$ cat config.mk
export PLATFORM = asap7
export DESIGN_NAME = btb_predictor
export DESIGN_NICKNAME = d
export VERILOG_FILES = /design/src/rtl/btb_predictor.sv
export SDC_FILE = /design/constraint.sdc
export NUM_CORES = 1
export LEC_CHECK = 0
export BUFFER_PORTS_ARGS = -buffer_cell BUFx2_ASAP7_75t_R
export CAP_MARGIN = 10
export CORE_ASPECT_RATIO = 1.75
export CORE_MARGIN = 0.5
export CORE_UTILIZATION = 35
export CORNER = BC
export DETAILED_ROUTE_END_ITERATION = 7
export HOLD_SLACK_MARGIN = 10.0
export SYNTH_ARGS = -nofsm -noshare
export SYNTH_HDL_FRONTEND = slang
export SYNTH_SLANG_ARGS = --single-unit
export TNS_END_PERCENT = 100
$ cat constraint.sdc
# times in ps, capacitances in fF
create_clock -name clk -period 438 [get_ports clk]
set_input_delay 65.7 -clock clk [delete_from_list [all_inputs] [get_ports clk]]
set_output_delay 65.7 -clock clk [all_outputs]
set_load 0.5 [all_outputs]
$ cat src/rtl/btb_predictor.sv
// Direct-mapped branch target buffer with 2-bit saturating counters.
// Lookup is combinational; EX-stage updates land on the next rising edge.
module btb_predictor #(
  parameter int INDEX_BITS = 4
) (
  input  logic        clk,
  input  logic        rst,
  input  logic [31:0] if_pc,
  output logic [31:0] pred_target,
  output logic [1:0]  btb_flag,
  input  logic        upd_valid,
  input  logic [31:0] upd_pc,
  input  logic [31:0] upd_target,
  input  logic        upd_taken,
  input  logic        upd_uncond
);

  localparam int ENTRIES  = 1 << INDEX_BITS;
  localparam int TAG_BITS = 30 - INDEX_BITS;

  logic                valid_q  [ENTRIES];
  logic [TAG_BITS-1:0] tag_q    [ENTRIES];
  logic [31:0]         target_q [ENTRIES];
  logic [1:0]          ctr_q    [ENTRIES];

  logic [INDEX_BITS-1:0] lookupIdx;
  logic [TAG_BITS-1:0]   lookupTag;
  logic                  lookupHit;
  logic                  predTaken;

  logic [INDEX_BITS-1:0] updIdx;
  logic [TAG_BITS-1:0]   updTag;
  logic                  updHit;

  logic                  wrEn;
  logic                  wrValid_d;
  logic [TAG_BITS-1:0]   wrTag_d;
  logic [31:0]           wrTarget_d;
  logic [1:0]            wrCtr_d;

  // The two low PC bits never take part in indexing or tagging.
  logic unused_pc_bits;
  assign unused_pc_bits = ^{if_pc[1:0], upd_pc[1:0]};

  assign lookupIdx = if_pc[INDEX_BITS+1:2];
  assign lookupTag = if_pc[31:INDEX_BITS+2];
  assign lookupHit = valid_q[lookupIdx] && (tag_q[lookupIdx] == lookupTag);
  assign predTaken = lookupHit && ctr_q[lookupIdx][1];

  assign btb_flag    = {lookupHit, predTaken};
  assign pred_target = predTaken ? target_q[lookupIdx] : (if_pc + 32'd4);

  assign updIdx = upd_pc[INDEX_BITS+1:2];
  assign updTag = upd_pc[31:INDEX_BITS+2];
  assign updHit = valid_q[updIdx] && (tag_q[updIdx] == updTag);

  // Next contents of the single entry addressed by the update port.
  always_comb begin
    wrEn       = 1'b0;
    wrValid_d  = valid_q[updIdx];
    wrTag_d    = tag_q[updIdx];
    wrTarget_d = target_q[updIdx];
    wrCtr_d    = ctr_q[updIdx];
    if (upd_valid) begin
      if (updHit) begin
        wrEn = 1'b1;
        if (upd_taken) begin
          wrCtr_d    = (ctr_q[updIdx] == 2'b11) ? 2'b11 : ctr_q[updIdx] + 2'b01;
          wrTarget_d = upd_target;
        end else begin
          wrCtr_d = (ctr_q[updIdx] == 2'b00) ? 2'b00 : ctr_q[updIdx] - 2'b01;
        end
      end else if (upd_taken) begin
        wrEn       = 1'b1;
        wrValid_d  = 1'b1;
        wrTag_d    = updTag;
        wrTarget_d = upd_target;
        wrCtr_d    = upd_uncond ? 2'b11 : 2'b10;
      end
    end
  end

  // Tags and targets are left alone on reset; clearing valid is enough to hide them.
  always_ff @(posedge clk) begin
    if (rst) begin
      for (int i = 0; i < ENTRIES; i++) begin
        valid_q[i] <= 1'b0;
        ctr_q[i]   <= 2'b01;
      end
    end else if (wrEn) begin
      valid_q[updIdx]  <= wrValid_d;
      tag_q[updIdx]    <= wrTag_d;
      target_q[updIdx] <= wrTarget_d;
      ctr_q[updIdx]    <= wrCtr_d;
    end
  end

endmodule

==> results.toml, run 1 <==
[run_status]
outcome = "complete, but fails checks"
violations = "setup timing"

[die]
die_area_sq_um = 2670
rows = 248
die_w_um = 39.3
start_util = 0.351
coreArea_sq_um = 2560
die_h_um = 68.0
io_pins = 135

[yosys]
synth_fp_nets = 7148
ys_ff_latch = 976
synth_top_area_share = 0.317
synth_area_leaders = "DFFHQNx1 32%, OA211x2 8.4%, AO31x2 7.5%, AO21x1 7.5%, NAND2x1 6.6%"
yosysSeqAreaShare = 0.317
netlist_instances = 7047
yosys.cell_types.count = 44
ys.flop_type = "DFFHQNx1"
yosysWarnings = 1
synthArstFlopShare = 0
avgSynthCellArea_sq_um = 0.128
synth_top_cell_by_area = "DFFHQNx1"
synth_area_sq_um = 899

[finish]
nets = 7517
fillers = 11855
layout.cells.non_filler = 8074
area_growth_pct = 11.0
n_antenna_cell = 0
final_layout_size_suffix_gt1_frac = 0.385
final_cell_mix = "973 x DFFHQNx1, 766 x AO21x1, 674 x NAND2x1"
final_common_cell = "DFFHQNx1"
final_core_util = 0.390

[route]
wl_per_cell_um = 3.85
wl_mm = 31.1
dr.first_iter.drc_count = 1661
routed-via-count = 70569
viasPerCell = 8.74
final_antenna_net_count = 0
first_pass_iters = 5
drc = 0

[placed_design]
dp_hpwl_mm = 23.2
gp_congestion = 0.704
pre_cts_ws_ps = -68.0
port_buffers = 132
place_inst = 7887

[clock_network]
clk_pin_slew_ps = 21
numClockSinks = 976
cts_tree = "built"
numCtsBuffers = 48
cts-root-buf = "BUFx16f"
ctsHtreeMaxLevel = 2
clk_latency_ps = 83
clockBufferDepth = 3

[global_routing]
grt_pass1_vias = 61011
grt_remaining_overflow = 0
grt_usage = 0.134
grt_pass1_wl_mm = 42.0
grt_max_degree = 107

[timing]
max_freq_mhz = 1980
finalHoldViolations = 0
rsz0062_at_grt = "yes"
slew_headroom = 0.0755
skew_ps = 12.6
period_needed_ps = 504
report.final.setup_viol = 251
whs_ps = 29.8
slew_viol_final = 0
setup_ws_ps = -66.3
worst_slew_pin_slew_ps = 296
finalCritPeriodShare = 1.15

[power_and_ir_drop]
p_leak_nw = 641
total_power_mw = 11.2
vdd_drop_max_mv = 8.59
pwr_density_cell_nw_per_um2 = 11300

[worst_setup_path]
cp_max_fo = 104
worstPathArrival_ps = 439
crit_required_ps = 372
critPathCaptureType = "output port"
start_kind = "input port"
crit_type = "input port to output port"

[min_path]
hold_path_class = "input port to register"

[flow_run]
maxCapViolCount = 0
[layer usage]
| metal | share of wire | wire [um] | track usage | vias up |
|---|---|---|---|---|
| M1 | - | - | - | 25250 |
| M2 | 0.31 | 9510 | 0.254 | 39850 |
| M3 | 0.53 | 16500 | 0.305 | 4657 |
| M4 | 0.089 | 2780 | 0.0262 | 778 |
| M5 | 0.071 | 2210 | 0.0609 | 20 |
| M6 | 0.00045 | 14 | 0.000282 | 14 |
| M7 | 0.0024 | 76 | 0.00268 | - |
[final timing paths]
check,start,end,slack [ps],depth (start not counted)
max,if_pc[3],pred_target[9],-66,10
min reg2reg,valid_q[10],valid_q[10],41,1
min,upd_target[17],target_q[0][17],30,3
max reg2reg,tag_q[15][15],tag_q[14][13],22,14
[through the flow]
stage	TNS [ps]	cell area (sq um)
after global placement	-29899	958
after detailed placement	-29638	958
after floorplan	0	899
after global routing	-1767	997
after CTS	-1962	994
final	-3589	997
[critical path, stage by stage]
cell     delay, ps
BUFx12f         10
BUFx4f          24
BUFx4f          24
BUFx6f          20
OA211x2         83
OR3x1           22
OA211x2         28
OR3x1           24
OA21x2          15
BUFx2           13
[sequential cells by signal, indices dropped and copies added, names as in the netlist]
signal / flops
tag_q: 416
target_q: 512
ctr_q: 32
valid_q: 16
[cell usage after synthesis, types with 160 or more instances]
cell type  number
AND3x1        160
AO21x1        766
AO31x2        290
BUFx2         547
DFFHQNx1      976
INVx1         596
NAND2x1       676
NOR2x1        620
OA211x2       645
OA21x2        302
OA31x2        182
OAI21x1       169
OR3x1         352
[repair_timing]
item	CTS	global route
setup buffers	46	11
pin swaps	16	14
setup endpoints to repair	34	42
hold endpoints to repair	480	0
hold buffers	39	0
gates resized for setup	21	58
gates cloned	0	4
[final cells by class]
class | instances | area, sq um | share of cell area
clock buffers | 71 | 25.3 | 0.0254
multi-input cells | 4752 | 533 | 0.534
flip-flops and latches | 976 | 285 | 0.285
repair buffers | 1039 | 107 | 0.108
inverters | 599 | 26.4 | 0.0265
well taps | 621 | 18.1 | 0.0182
clock inverters | 16 | 2.41 | 0.00241
[where the power goes]
part / leakage [nW] / switching (mW) / total (mW) / internal, mW
sequential: 143 / 0.488 / 4.84 / 4.35
combinational: 470 / 1.51 / 3.36 / 1.85
clock: 27.2 / 1.28 / 3.03 / 1.75
[kinds of logic after synthesis]
kind of cell,Yosys count,synth area share
compound gates,2565,0.367
flops,976,0.317
xor+xnor,45,0.00803
simple gates,2142,0.215
buf+inv,1319,0.0925
Power figures use the tool's default switching activity.
==> inputs of run 2 (changes only) <==
--- a/config.mk
+++ b/config.mk
@@ -13,6 +13,7 @@
 export CORNER = BC
 export DETAILED_ROUTE_END_ITERATION = 7
 export HOLD_SLACK_MARGIN = 10.0
+export SETUP_SLACK_MARGIN = 5.0
 export SYNTH_ARGS = -nofsm -noshare
 export SYNTH_HDL_FRONTEND = slang
 export SYNTH_SLANG_ARGS = --single-unit
==> constraint.sdc (replaced) <==
# times in ps, capacitances in fF
create_clock -name clk -period 573 [get_ports clk]
set_input_delay 85.95 -clock clk [delete_from_list [all_inputs] [get_ports clk]]
set_output_delay 85.95 -clock clk [all_outputs]
set_load 0.5 [all_outputs]
==> results.toml, run 2 (same netlist as run 1, synthesis figures left out) <==
[placed_design]
gp_congestion = 0.653
pre_cts_ws_ps = 8.79
dp_hpwl_mm = 20.9
placed_area_sq_um = 915
port_buffers = 132

[global_routing]
grt_usage = 0.127
grt_pass1_vias = 58011
grt_max_degree = 115
grt_remaining_overflow = 0
grt_pass1_wl_mm = 39.8

[clock_network]
cts-root-buf = "BUFx16f"
numCtsBuffers = 48
cts_tree = "built"
ctsHtreeMaxLevel = 2
holdBufCountCts = 0
clk_latency_ps = 83
clk_pin_slew_ps = 23
clockBufferDepth = 3
numClockSinks = 976

[die]
io_pins = 135
die_area_sq_um = 2670
coreArea_sq_um = 2560
die_h_um = 68.0
start_util = 0.351
rows = 248
die_w_um = 39.3

[finish]
biggestRegsByFlops = "target_q: 512 flops, tag_q: 416 flops, ctr_q: 32 flops"
area_growth_pct = 5.44
final_core_util = 0.370
final_cell_mix = "976 x DFFHQNx1, 766 x AO21x1, 667 x NAND2x1"
design_area_sq_um = 948
n_antenna_cell = 0
final_layout_size_suffix_gt1_frac = 0.342
fillers = 11637
final_common_cell = "DFFHQNx1"
nets = 7037
largest_reg_flops = 512
top_register = "target_q"

[timing]
report.final.setup_viol = 17
period_needed_ps = 579
finalHoldViolations = 0
slew_viol_final = 0
setup_ws_ps = -5.61
skew_ps = 12.9
max_freq_mhz = 1730
rsz0062_at_grt = "yes"
finalCritPeriodShare = 1.01
worst_slew_pin_slew_ps = 244
slew_headroom = 0.239

[worst_setup_path]
r2r_slack_ps = 146
cp_max_fo = 35
crit_type = "input port to output port"
crit_required_ps = 487
critPathCaptureType = "output port"
worstPathArrival_ps = 493
start_kind = "input port"

[run_status]
violations = "setup timing"
outcome = "complete, but fails checks"

[route]
first_pass_iters = 4
dr.first_iter.drc_count = 1603
wl_per_cell_um = 3.89
routed-via-count = 68263
drc = 0
wl_mm = 29.5
final_antenna_net_count = 0
viasPerCell = 8.99

[power_and_ir_drop]
vdd_drop_max_mv = 7.95
p_leak_nw = 592
total_power_mw = 8.38
pwr_density_cell_nw_per_um2 = 8840

[min_path]
hold_path_class = "input port to register"

[flow_run]
maxCapViolCount = 0
run 2: cell types whose count changed in the layout (fill, tap and decap cells not counted), moves of 3 or more:
cell | previous run | this run
BUFx6f | 276 | 140
AND3x1 | 140 | 145
CKINVDCx5p33 | 1 | 4
AND3x2 | 19 | 12
DFFHQNx2 | 3 | 0
BUFx4f | 19 | 7
BUFx3 | 574 | 272
NAND2x1 | 674 | 667
DFFHQNx1 | 973 | 976
BUFx2 | 166 | 134
NAND2x2 | 5 | 12
run 2: path summary, 6_finish.rpt:
check,start,end,depth (start not counted)
min reg2reg,valid_q[3],valid_q[3],1
min,upd_target[27],target_q[0][27],2
max,if_pc[3],pred_target[19],14
max reg2reg,tag_q[3][3],tag_q[8][17],12
run 2: layout make-up:
class	instances	area, sq um	area share
inverter	599	26.4	0.0278
clock inverter	14	2.19	0.00231
timing repair buffer	559	58.0	0.0611
multi-input combinational	4752	533	0.563
clock buffer	72	25.2	0.0266
sequential	976	285	0.300
tap	621	18.1	0.0191
run 2: per-stage QoR:
stage	hold slack [ps]	instances	TNS, ps
2_1_floorplan	38.7	7047	0
3_3_place_gp	39.7	7485	0
3_5_place_dp	40.0	7485	0
4_1_cts	17.8	7571	0
5_1_grt	29.7	7593	-85.7
6_report	37.9	7593	-58.1
run 2: worst max-delay path: stages:
cell     delay, ps
BUFx12f         10
INVx3           12
BUFx6f          21
OA211x2         53
OR3x1           28
NAND3x2         21
AOI21x1         13
OR4x1           31
OR5x1           34
OR5x2           52
INVx1           20
BUFx6f          20
OA21x2          26
BUFx2           17
run 2: timing repair:
| item | CTS | global route |
|---|---|---|
| resized for setup | 0 | 68 |
| setup endpoints to repair | 0 | 31 |
| setup buffers | 0 | 18 |
run 2: layer usage:
| metal | track usage | wire length [um] | up-vias |
|---|---|---|---|
| M1 | - | - | 24289 |
| M2 | 0.250 | 9370 | 38770 |
| M3 | 0.285 | 15700 | 4573 |
| M4 | 0.0285 | 2820 | 627 |
| M5 | 0.0470 | 1650 | 4 |
| M6 | 0 | 3 | 0 |
| M7 | 0 | 0 | - |
run 2: report_power, final:
part | internal (mW) | total, mW | switching, mW
clock network | 1.33 | 2.30 | 0.975
logic | 1.28 | 2.36 | 1.09
registers | 3.32 | 3.71 | 0.382
total | 5.93 | 8.38 | 2.44
